**config.mk**
```make
export PLATFORM = ihp-sg13g2
export DESIGN_NAME = uart_rx_frame_check
export DESIGN_NICKNAME = d
export VERILOG_FILES = /design/src/rtl/uart_rx_frame_check.sv
export SDC_FILE = /design/constraint.sdc
export NUM_CORES = 1
export LEC_CHECK = 0
export BUFFER_PORTS_ARGS = -buffer_cell sg13g2_buf_4
export CORE_MARGIN = 30
export CORE_UTILIZATION = 43
export DETAILED_ROUTE_END_ITERATION = 12
export SETUP_SLACK_MARGIN = 0.15
export SLEW_MARGIN = 40
export SYNTH_ARGS = -nofsm -noshare
export SYNTH_HDL_FRONTEND = slang
export SYNTH_SLANG_ARGS = --single-unit
export TNS_END_PERCENT = 10
```
**constraint.sdc**
```tcl
create_clock -name i_clk -period 1.25 [get_ports i_clk]
set_clock_uncertainty 0.2 [all_clocks]
set_input_delay 0.25 -clock i_clk [delete_from_list [all_inputs] [get_ports i_clk]]
set_output_delay 0.25 -clock i_clk [all_outputs]
set_load 0.005 [all_outputs]
```
**src/rtl/uart_rx_frame_check.sv**
```systemverilog
`timescale 1ns/1ps
// -----------------------------------------------------------------------------
// uart_rx_frame_check
// Frame checker for the UART receiver. Validates the start bit, shifts in
// DATA_WIDTH data bits LSB-first, checks optional even/odd parity and one or
// two stop bits, and delivers the word with per-frame error flags.
//
// Parameters
//   DATA_WIDTH  data bits per frame (5..9)
//   STOP_BITS   stop bits per frame (1 or 2)
// Ports
//   i_clk           system clock, rising edge
//   i_rst_n         asynchronous active-low reset
//   i_enable        block enable; low aborts to IDLE on the next edge
//   i_frame_start   line falling-edge pulse, honoured only in IDLE
//   i_sample_valid  mid-bit sample strobe
//   i_sampled_bit   sampled line value
//   i_par_en        parity bit present (latched at frame start)
//   i_par_type      0 = even, 1 = odd (latched at frame start)
//   o_data          last delivered word, held until next delivery
//   o_data_valid    one-cycle frame-complete pulse
//   o_parity_err    parity error of the delivered frame
//   o_stop_err      any stop bit of the delivered frame sampled 0
//   o_start_err     one-cycle pulse, start bit sampled 1 (frame discarded)
//   o_busy          high whenever a frame is in progress
// -----------------------------------------------------------------------------
module uart_rx_frame_check #(
    parameter int unsigned DATA_WIDTH = 8,
    parameter int unsigned STOP_BITS  = 1
) (
    input  logic                  i_clk,
    input  logic                  i_rst_n,
    input  logic                  i_enable,
    input  logic                  i_frame_start,
    input  logic                  i_sample_valid,
    input  logic                  i_sampled_bit,
    input  logic                  i_par_en,
    input  logic                  i_par_type,
    output logic [DATA_WIDTH-1:0] o_data,
    output logic                  o_data_valid,
    output logic                  o_parity_err,
    output logic                  o_stop_err,
    output logic                  o_start_err,
    output logic                  o_busy
);

    localparam int unsigned      CNT_W     = (DATA_WIDTH > 1) ? $clog2(DATA_WIDTH) : 1;
    localparam logic [CNT_W-1:0] CNT_LAST  = CNT_W'(DATA_WIDTH - 1);
    localparam logic             STOP_LAST = 1'(STOP_BITS - 1);

    typedef enum logic [2:0] {
        S_IDLE   = 3'd0,
        S_START  = 3'd1,
        S_DATA   = 3'd2,
        S_PARITY = 3'd3,
        S_STOP   = 3'd4
    } state_t;

    state_t                state_q,      state_d;
    logic [DATA_WIDTH-1:0] shift_q,      shift_d;
    logic                  acc_q,        acc_d;
    logic [CNT_W-1:0]      cnt_q,        cnt_d;
    logic                  stop_cnt_q,   stop_cnt_d;
    logic                  par_en_q,     par_en_d;
    logic                  par_type_q,   par_type_d;
    logic                  perr_q,       perr_d;
    logic                  serr_q,       serr_d;
    logic [DATA_WIDTH-1:0] data_q,       data_d;
    logic                  data_valid_q, data_valid_d;
    logic                  parity_err_q, parity_err_d;
    logic                  stop_err_q,   stop_err_d;
    logic                  start_err_q,  start_err_d;
    logic                  busy_q,       busy_d;

    // State, datapath and output registers
    always_ff @(posedge i_clk or negedge i_rst_n) begin
        if (!i_rst_n) begin
            state_q      <= S_IDLE;
            shift_q      <= '0;
            acc_q        <= 1'b0;
            cnt_q        <= '0;
            stop_cnt_q   <= 1'b0;
            par_en_q     <= 1'b0;
            par_type_q   <= 1'b0;
            perr_q       <= 1'b0;
            serr_q       <= 1'b0;
            data_q       <= '0;
            data_valid_q <= 1'b0;
            parity_err_q <= 1'b0;
            stop_err_q   <= 1'b0;
            start_err_q  <= 1'b0;
            busy_q       <= 1'b0;
        end else begin
            state_q      <= state_d;
            shift_q      <= shift_d;
            acc_q        <= acc_d;
            cnt_q        <= cnt_d;
            stop_cnt_q   <= stop_cnt_d;
            par_en_q     <= par_en_d;
            par_type_q   <= par_type_d;
            perr_q       <= perr_d;
            serr_q       <= serr_d;
            data_q       <= data_d;
            data_valid_q <= data_valid_d;
            parity_err_q <= parity_err_d;
            stop_err_q   <= stop_err_d;
            start_err_q  <= start_err_d;
            busy_q       <= busy_d;
        end
    end

    // Next-state and next-output logic
    always_comb begin
        state_d      = state_q;
        shift_d      = shift_q;
        acc_d        = acc_q;
        cnt_d        = cnt_q;
        stop_cnt_d   = stop_cnt_q;
        par_en_d     = par_en_q;
        par_type_d   = par_type_q;
        perr_d       = perr_q;
        serr_d       = serr_q;
        data_d       = data_q;
        parity_err_d = parity_err_q;
        stop_err_d   = stop_err_q;
        data_valid_d = 1'b0;
        start_err_d  = 1'b0;

        if (!i_enable) begin
            // Abort: delivered outputs hold, no pulses
            state_d = S_IDLE;
        end else begin
            case (state_q)
                S_IDLE: begin
                    // Samples are ignored here, even alongside i_frame_start
                    if (i_frame_start) begin
                        state_d    = S_START;
                        par_en_d   = i_par_en;
                        par_type_d = i_par_type;
                        shift_d    = '0;
                        acc_d      = 1'b0;
                        cnt_d      = '0;
                        stop_cnt_d = 1'b0;
                        perr_d     = 1'b0;
                        serr_d     = 1'b0;
                    end
                end
                S_START: begin
                    if (i_sample_valid) begin
                        if (i_sampled_bit) begin
                            start_err_d = 1'b1;
                            state_d     = S_IDLE;
                        end else begin
                            state_d = S_DATA;
                        end
                    end
                end
                S_DATA: begin
                    if (i_sample_valid) begin
                        shift_d = {i_sampled_bit, shift_q[DATA_WIDTH-1:1]};
                        acc_d   = acc_q ^ i_sampled_bit;
                        if (cnt_q == CNT_LAST) begin
                            cnt_d   = '0;
                            state_d = par_en_q ? S_PARITY : S_STOP;
                        end else begin
                            cnt_d = cnt_q + CNT_W'(1);
                        end
                    end
                end
                S_PARITY: begin
                    if (i_sample_valid) begin
                        perr_d  = (acc_q ^ i_sampled_bit) != par_type_q;
                        state_d = S_STOP;
                    end
                end
                S_STOP: begin
                    if (i_sample_valid) begin
                        serr_d = serr_q | ~i_sampled_bit;
                        if (stop_cnt_q == STOP_LAST) begin
                            data_d       = shift_q;
                            parity_err_d = par_en_q & perr_q;
                            stop_err_d   = serr_d;
                            data_valid_d = 1'b1;
                            state_d      = S_IDLE;
                        end else begin
                            stop_cnt_d = stop_cnt_q + 1'b1;
                        end
                    end
                end
                default: state_d = S_IDLE;
            endcase
        end

        busy_d = (state_d != S_IDLE);
    end

    assign o_data       = data_q;
    assign o_data_valid = data_valid_q;
    assign o_parity_err = parity_err_q;
    assign o_stop_err   = stop_err_q;
    assign o_start_err  = start_err_q;
    assign o_busy       = busy_q;

endmodule

```
==> flow_metrics.py, run 1 <==
metrics = {
    "floorplanning": {
        "die_area_mm2": 0.0199,
        "start_util": 0.442,
        "core_mm2": 0.00640,
        "fp.dieH_um": 141,
        "io_pins": 21,
        "rows": 21,
        "die_width_um": 141,
        "tap_cells": 0,
    },
    "worst_setup_path": {
        "critPathMaxStageDelay_ps": 210,
        "path_cells": "mux2_1, nand3_1, buf_2, a21o_1, a21o_1",
        "r2r_start": "state_q[1]$_DFF_PN0_",
        "crit_path_max_fanout": 4,
        "crit_path_start_kind": "flop",
        "rr_endpoint": "cnt_q[2]$_DFFE_PN0P_",
        "rrSetupSlack_ps": 150,
        "arrival_ps": 1010,
        "crit_path_end_kind": "flop",
        "required_ps": 1160,
        "critical_path_class": "flop to flop",
        "cp_slowest_cell": "dfrbpq_2",
        "cp_common_cell": "a21o_1",
        "critical_path.top_delay_family": "compound AO/OA/AOI/OAI gates",
        "reg2reg_depth": 5,
        "cp.buffers_inverters": 1,
    },
    "logic_synthesis": {
        "yosysUniqueCellTypes": 26,
        "yosysTopAreaCell": "dfrbpq_1",
        "ys_top_cells_by_area": "dfrbpq_1, mux2_1, nand2_1, buf_16, o21ai_1",
        "synth-seq-cells": 32,
        "synthTopCellsByCount": "dfrbpq_1, nand2_1, o21ai_1",
        "syn_avg_cell_area_um2": 19.7,
        "synth_area_mm2": 0.00283,
        "synth_seq_area_share": 0.554,
        "synthFlopType": "dfrbpq_1",
        "yosysMostFrequentCell": "dfrbpq_1",
        "syn_nets": 152,
        "synth_cells": 144,
        "ys_warn_count": 1,
        "yosys.area.top_type_share": 0.554,
    },
    "sta": {
        "fmax_ghz": 0.907,
        "finalMaxSlewViolations": 0,
        "worst_pin_slew_ps": 212,
        "whs_ps": 27.0,
        "grt_setup_unrepaired": "true",
        "period_share": 0.882,
        "finalHoldViolCount": 0,
        "fin_crit_ps": 1100,
        "drv_fanout": 0,
        "slew_headroom": 0.916,
        "setup_viol": 0,
        "fin_ws_ps": 147,
    },
    "worst_hold_path": {
        "min_path_type": "input pin to flop",
        "hold_start": "i_par_type",
        "hold_path_depth": 2,
        "worstHoldEndpoint": "par_type_q$_DFFE_PN0P_",
    },
    "global_routing": {
        "grt_max_degree": 9,
        "antenna_found_initial": 0,
        "grt_pass1_vias": 1174,
        "grt_pass1_wl_um": 7520,
        "grt_use_total": 0.0346,
        "grt_overflow": 0,
    },
    "run": {
        "drv_cap": 0,
    },
    "routing": {
        "via_per_inst": 5.93,
        "drt_first_pass_iters": 4,
        "ant_nets": 0,
        "routed_wl_um": 4670,
        "drt_iter0_markers": 106,
        "vias": 1145,
        "wl_per_cell_um": 24.2,
        "drc": 0,
    },
    "clocking": {
        "cts_tree": "built",
        "insertion_delay_ps": 220,
        "clockBufferDepth": 2,
        "clkTransAtPathRegs_ps": 40,
        "clock-sinks": 32,
        "htree_levels": 3,
        "cts_buffers": 9,
        "root_buffer": "buf_4",
    },
    "place": {
        "dp_slack_ps": -9.55,
        "hpwl_um": 3540,
        "port_buffers": 20,
        "gp_congestion": 0.472,
    },
    "layout": {
        "utilization": 0.522,
        "syn_to_final_growth_pct": 18.1,
        "antenna_cells": 0,
        "fin_nets": 196,
        "drive_gt1_frac": 0.238,
    },
    "pwr": {
        "p_leak_nw": 213,
        "p_per_area_mw_per_mm2": 638,
        "ir_drop_mv": 3.44,
    },
    "run_status": {
        "status": "finished clean",
    },
}
cell type report:
type	count	area [µm²]
sequential	32	1570
timing repair buffer	42	535
clock buffer	16	181
inverter	7	38.1
fill	349	3060
multi-input combinational	96	1020
through the flow:
| step | setup TNS (ps) | instance area [µm²] | instances | total power, W |
|---|---|---|---|---|
| floorplan | 0 | 2860 | 144 | 0.00153 |
| global placement | 0 | 3020 | 170 | 0.00156 |
| detailed placement | -9.55 | 3020 | 170 | 0.00156 |
| CTS | 0 | 3290 | 191 | 0.00215 |
| global route | 0 | 3340 | 193 | 0.00221 |
| finish | 0 | 3340 | 193 | 0.00213 |
registers in the layout (all words and copies together) (netlist names), 3 cells and up:
register  flops
o_data        8
cnt_q         3
state_q       3
shift_q       8
placed cells by master (no fill, tap or decap), drive strengths merged, types with 6 or more instances in the layout:
cell,count
nor3,6
inv,7
buf,57
nand2,26
mux2,12
o21ai,13
dfrbpq,32
nor2,7
worst max path at each step:
stage / startpoint / to / depth (start not counted)
after detailed placement: i_sample_valid / o_busy$_DFF_PN0_ / 6
after CTS: state_q[1]$_DFF_PN0_ / shift_q[6]$_DFFE_PN0P_ / 5
final: state_q[1]$_DFF_PN0_ / cnt_q[2]$_DFFE_PN0P_ / 5
after floorplan: i_sample_valid / cnt_q[2]$_DFFE_PN0P_ / 7
after global placement: i_sample_valid / o_busy$_DFF_PN0_ / 6
after global routing: state_q[1]$_DFF_PN0_ / cnt_q[1]$_DFFE_PN0P_ / 5
report_power, final:
group          switching [W]  internal (W)
combinational      0.0000662     0.0000685
sequential         0.0000167       0.00141
clock               0.000243      0.000325
kinds of logic (layout without fill, tap and decap cells):
kind of cell / count (synthesis) / after routing / synth area share
mux: 12 / 12 / 0.0769
buf+inv: 16 / 65 / 0.0929
simple gates: 58 / 58 / 0.176
compound gates: 24 / 24 / 0.0897
xor+xnor: 2 / 2 / 0.0103
flops: 32 / 32 / 0.554
metal layers:
| metal | GRT usage | routed length (µm) |
|---|---|---|
| Metal3 | 0.0569 | 2120 |
| Metal5 | 0 | 0 |
| Metal2 | 0.0845 | 2490 |
| Metal4 | 0 | 54 |
repair_timing:
item,4_1_cts,5_1_grt
pin swaps,0,4
hold buffers,0,1
setup endpoints to repair,22,24
setup buffers,5,1
resized for setup,8,7
endpoints found under the hold margin,0,1
(Power assumes the default switching activity.)
==> inputs of run 2 (changes only) <==
PLACE_DENSITY = 0.61   (was not set)
==> run 2 against run 1 <==
Compared with the run above: fmax decreased by 2.1%; global-route usage about the same; via count rose by 1.2%; largest power group unchanged; highest routed layer unchanged.
==> flow_metrics.py, run 2 (synthesis gave the netlist of run 1 again) <==
metrics = {
    "run_status": {
        "status": "finished clean",
    },
    "layout": {
        "final_cell_mix": "buf_4, dfrbpq_1, nand2_1, buf_1, o21ai_1",
        "final_common_cell": "buf_4",
        "fin_nets": 196,
        "num-fill-cells": 366,
        "syn_to_final_growth_pct": 17.4,
        "drive_gt1_frac": 0.238,
        "fin_area_mm2": 0.00332,
        "antenna_cells": 0,
        "instances_no_fill": 193,
    },
    "routing": {
        "via_per_inst": 6.01,
        "wl_metal2_um": 2590,
        "drt_iter0_markers": 99,
        "wl_per_cell_um": 25.2,
        "metal4WireLength_um": 141,
        "wl_metal3_um": 2130,
        "top_layer": "Metal4",
        "routed_wl_um": 4860,
        "drt_first_pass_iters": 4,
        "vias": 1159,
        "drc": 0,
        "ant_nets": 0,
    },
    "worst_setup_path": {
        "endpoint": "o_data[7]$_DFFE_PN0P_",
        "crit_path_start_kind": "flop",
        "required_ps": 1150,
        "rrSetupSlack_ps": 120,
        "r2r_start": "state_q[1]$_DFF_PN0_",
        "crit_path_max_fanout": 6,
        "reg2reg_depth": 5,
        "rr_endpoint": "o_data[7]$_DFFE_PN0P_",
        "arrival_ps": 1030,
        "crit_path_end_kind": "flop",
        "critical_path_class": "flop to flop",
        "cp-startpoint": "state_q[1]$_DFF_PN0_",
    },
    "worst_hold_path": {
        "hold_path_depth": 2,
        "min_path_type": "input pin to flop",
    },
    "sta": {
        "drv_fanout": 0,
        "grt_setup_unrepaired": "true",
        "fmax_ghz": 0.887,
        "slew_headroom": 0.912,
        "setup_viol": 0,
        "worst_pin_slew_ps": 220,
        "fin_crit_ps": 1130,
        "fin_ws_ps": 123,
        "finalSetupTns_ps": 0,
        "finalMaxSlewViolations": 0,
        "period_share": 0.902,
        "finalHoldViolCount": 0,
    },
    "clocking": {
        "cts_hold_buf": 0,
        "htree_levels": 3,
        "clkTransAtPathRegs_ps": 40,
        "root_buffer": "buf_4",
        "cts_tree": "built",
        "cts_buffers": 9,
        "clockBufferDepth": 2,
        "clock-sinks": 32,
        "insertion_delay_ps": 210,
    },
    "pwr": {
        "p_per_area_mw_per_mm2": 641,
        "power_w": 0.00213,
        "p_leak_nw": 209,
        "ir_drop_mv": 5.08,
    },
    "place": {
        "hpwl_um": 3600,
        "dp_slack_ps": -8.11,
        "port_buffers": 20,
        "gp_congestion": 0.470,
        "placed_cell_area_mm2": 0.00302,
        "dp_cells": 171,
    },
    "global_routing": {
        "antenna_found_initial": 0,
        "grt_pass1_wl_um": 7600,
        "grt_max_degree": 9,
        "grt_use_total": 0.0351,
        "grt_overflow": 0,
        "grt_pass1_vias": 1216,
    },
    "floorplanning": {
        "die_width_um": 141,
        "start_util": 0.442,
        "fp.dieH_um": 141,
        "tap_cells": 0,
        "rows": 21,
        "io_pins": 21,
        "core_mm2": 0.00640,
        "die_area_mm2": 0.0199,
    },
    "run": {
        "drv_cap": 0,
    },
}
run 2: changes by cell type in the layout (fill, tap and decap cells not counted):
cell           previous run  this run
buf_4                    32        34
buf_8                     3         1
nand2_1                  23        25
nand2_2                   3         1
nor3_1                    5         3
nor3_2                    1         3
buf_1                    19        20
dlygate4sd3_1             1         0
run 2: stage by stage:
stage               hold WS, ps   util
floorplan                  62.1      -
finish                     29.9  0.519
detailed placement         88.5  0.472
global route               6.45  0.519
global placement           80.7  0.472
CTS                        14.4  0.511
run 2: timing repair:
item | in CTS | in global routing
resized for setup | 8 | 8
pin swaps | 2 | 3
endpoints found under the setup margin | 22 | 28
setup buffers | 5 | 1
run 2: power by group:
| part | total [W] | switching (W) | internal, W |
|---|---|---|---|
| clock network | 0.000568 | 0.000242 | 0.000326 |
| logic | 0.000132 | 0.0000675 | 0.0000641 |
| registers | 0.00143 | 0.0000164 | 0.00141 |
| total | 0.00213 | 0.000326 | 0.00180 |
run 2: worst min path at each step:
| stage | from | endpoint | slack (ps) |
|---|---|---|---|
| 2_1_floorplan | shift_q[0]$_DFFE_PN0P_ | shift_q[0]$_DFFE_PN0P_ | 60 |
| 3_3_place_gp | o_stop_err$_DFFE_PN0P_ | o_stop_err$_DFFE_PN0P_ | 80 |
| 3_5_place_dp | o_parity_err$_DFFE_PN0P_ | o_parity_err$_DFFE_PN0P_ | 90 |
| 4_1_cts | i_enable | o_start_err$_DFF_PN0_ | 10 |
| 5_1_grt | i_par_type | par_type_q$_DFFE_PN0P_ | 6 |
| 6_report | i_par_en | par_en_q$_DFFE_PN0P_ | 30 |
run 2: area by class of cell:
type,instances,area [µm²],area share
timing repair buffer,42,508,0.153
clock buffer,16,181,0.0546
multi-input combinational,96,1030,0.308
sequential,32,1570,0.473
inverter,7,38.1,0.0115
run 2: metal layers:
layer | global-route usage | vias to the layer above
Metal1 | - | 617
Metal2 | 0.0889 | 518
Metal3 | 0.0551 | 24
Metal4 | 0 | 0
Metal5 | 0 | -
run 2: critical path, cell delays in order, from the launching register on:
cell,delay [ps]
dfrbpq_2,210
nor2_2,80
nand4_1,190
buf_1,110
buf_4,100
mux2_1,130
==> inputs of run 3 (changes only) <==
BUFFER_PORTS_ARGS = not set   (was -buffer_cell sg13g2_buf_4)
DONT_BUFFER_PORTS = 1   (was not set)
PLACE_DENSITY = 0.57   (was 0.61)
==> run 3 against run 2 <==
Compared with the run above: the run now ends with hold timing unresolved; combinational power is 16% lower; final area is 6.7% lower; non-clock buffer count is 16 lower; critical path depth stayed put; largest power group unchanged; highest routed layer unchanged.
==> flow_metrics.py, run 3 (synthesis gave the netlist of run 1 again) <==
metrics = {
    "routing": {
        "wl_metal2_um": 2370,
        "metal4WireLength_um": 206,
        "wl_per_cell_um": 26.9,
        "drt_iter0_markers": 84,
        "wl_metal3_um": 2190,
        "drc": 0,
        "via_per_inst": 6.34,
        "routed_wl_um": 4770,
        "vias": 1123,
        "ant_nets": 0,
        "drt_first_pass_iters": 4,
    },
    "worst_setup_path": {
        "r2r_start": "state_q[0]$_DFF_PN0_",
        "path_cells": "buf_8, nand3b_1, nor3_2, a221oi_1, a221oi_1",
        "rr_endpoint": "o_busy$_DFF_PN0_",
        "reg2reg_depth": 5,
        "endpoint": "o_busy$_DFF_PN0_",
        "critPathMaxStageDelay_ps": 210,
        "crit_path_end_kind": "flop",
        "cp_slowest_cell": "dfrbpq_2",
        "crit_path_start_kind": "flop",
        "rrSetupSlack_ps": 100,
        "required_ps": 1120,
        "cp-startpoint": "state_q[0]$_DFF_PN0_",
        "crit_path_max_fanout": 5,
        "cp_common_cell": "a221oi_1",
        "critical_path_class": "flop to flop",
        "arrival_ps": 1020,
    },
    "sta": {
        "period_share": 0.919,
        "finalMaxSlewViolations": 0,
        "setup_viol": 0,
        "fin_crit_ps": 1150,
        "finalSetupTns_ps": 0,
        "finalHoldViolCount": 35,
        "whs_ps": -69.8,
        "drv_fanout": 0,
        "slew_headroom": 0.934,
        "worst_pin_slew_ps": 164,
        "fmax_ghz": 0.871,
        "grt_setup_unrepaired": "true",
    },
    "floorplanning": {
        "start_util": 0.442,
        "fp.dieH_um": 141,
        "die_area_mm2": 0.0199,
        "core_mm2": 0.00640,
        "tap_cells": 0,
        "die_width_um": 141,
        "io_pins": 21,
        "rows": 21,
    },
    "layout": {
        "instances_no_fill": 177,
        "final_common_cell": "dfrbpq_1",
        "drive_gt1_frac": 0.136,
        "syn_to_final_growth_pct": 9.55,
        "final_cell_mix": "dfrbpq_1, nand2_1, buf_1, o21ai_1, mux2_1",
        "utilization": 0.484,
        "fin_nets": 180,
        "antenna_cells": 0,
    },
    "clocking": {
        "cts_hold_buf": 5,
        "cts_tree": "built",
        "clock-sinks": 32,
        "insertion_delay_ps": 220,
        "htree_levels": 3,
        "root_buffer": "buf_4",
        "clockBufferDepth": 2,
        "clkTransAtPathRegs_ps": 40,
        "cts_buffers": 9,
    },
    "run_status": {
        "status": "finished, violations left",
        "violations": "hold timing",
    },
    "pwr": {
        "combPwrFrac": 0.053,
        "swShare": 0.148,
        "ir_drop_mv": 4.35,
        "p_seq_frac": 0.677,
        "p_int_w": 0.00180,
        "clockPowerShare": 0.270,
        "netSwitchingPower_w": 0.000312,
        "p_per_area_mw_per_mm2": 682,
        "p_leak_nw": 224,
    },
    "run": {
        "drv_cap": 0,
    },
    "global_routing": {
        "grt_util_metal4": 0.00230,
        "grt_overflow": 0,
        "grt_use_metal3": 0.0591,
        "grt_use_total": 0.0340,
        "grt_pass1_vias": 1143,
        "antenna_found_initial": 0,
        "grt_max_degree": 33,
        "busiest_layer": "Metal2",
        "grt_pass1_wl_um": 7370,
        "gr-usage-metal2": 0.0765,
    },
    "place": {
        "hpwl_um": 3300,
        "dp_cells": 147,
        "gp_congestion": 0.478,
        "port_buffers": 0,
    },
    "worst_hold_path": {
        "min_path_type": "input pin to asynchronous set/reset pin",
    },
}
[run 3: changes by cell type in the layout (fill, tap and decap cells not counted), sizes merged]
cell / change
buf: -21
dlygate4sd3: +5
[run 3: layout make-up]
| type | instances | area (µm²) |
|---|---|---|
| Clock buffer | 16 | 181 |
| Timing Repair Buffer | 26 | 298 |
| Fill cell | 362 | 3300 |
| Sequential cell | 32 | 1570 |
| Multi-Input combinational cell | 96 | 1010 |
| Inverter | 7 | 38.1 |
[run 3: stage by stage]
| step | worst slack, ps | hold slack, ps | instance area (µm²) | total power (W) |
|---|---|---|---|---|
| 4_1_cts | 93.7 | -60.7 | 3000 | 0.00211 |
| 5_1_grt | 24.4 | -84.1 | 3100 | 0.00218 |
| 6_report | 101 | -69.8 | 3100 | 0.00211 |
| 3_3_place_gp | 102 | 81.2 | 2710 | 0.00152 |
| 2_1_floorplan | 117 | 62.1 | 2860 | 0.00153 |
| 3_5_place_dp | 74.5 | 81.5 | 2710 | 0.00152 |
[run 3: how the worst min path moves through the flow]
stage	start	endpoint	slack [ps]	cells after the start
3_3_place_gp	shift_q[0]$_DFFE_PN0P_	shift_q[0]$_DFFE_PN0P_	80	2
5_1_grt	i_rst_n	shift_q[6]$_DFFE_PN0P_	-80	0
2_1_floorplan	shift_q[0]$_DFFE_PN0P_	shift_q[0]$_DFFE_PN0P_	60	2
3_5_place_dp	shift_q[0]$_DFFE_PN0P_	shift_q[0]$_DFFE_PN0P_	80	2
6_report	i_rst_n	shift_q[6]$_DFFE_PN0P_	-70	0
4_1_cts	i_rst_n	acc_q$_DFFE_PN0P_	-60	0
[run 3: repair_timing]
action / 4_1_cts / 5_1_grt
endpoints found under the setup margin: 26 / 30
pin swaps: 1 / 6
hold endpoints to repair: 40 / 35
gates resized for setup: 4 / 8
setup buffers: 1 / 8
[run 3: metal layers]
layer	vias to the layer above	share of wire
Metal2	509	0.50
Metal3	31	0.46
Metal4	0	0.043
Metal5	-	0
Metal1	583	-
[run 3: power by group through the flow]
stage          registers [W]  clock network (W)   logic, W
5_1_grt              0.00143           0.000631   0.000120
4_1_cts              0.00143           0.000590  0.0000902
3_3_place_gp         0.00145                  0  0.0000774
6_report             0.00143           0.000571   0.000111
2_1_floorplan        0.00144                  0  0.0000907
3_5_place_dp         0.00145                  0  0.0000779
[run 3: worst max-delay path: cells and delay by family (launching register included)]
| kind | cells | cell delay, ps |
|---|---|---|
| buf+inv | 1 | 90 |
| flops | 1 | 210 |
| compound gates | 2 | 250 |
| simple gates | 2 | 250 |
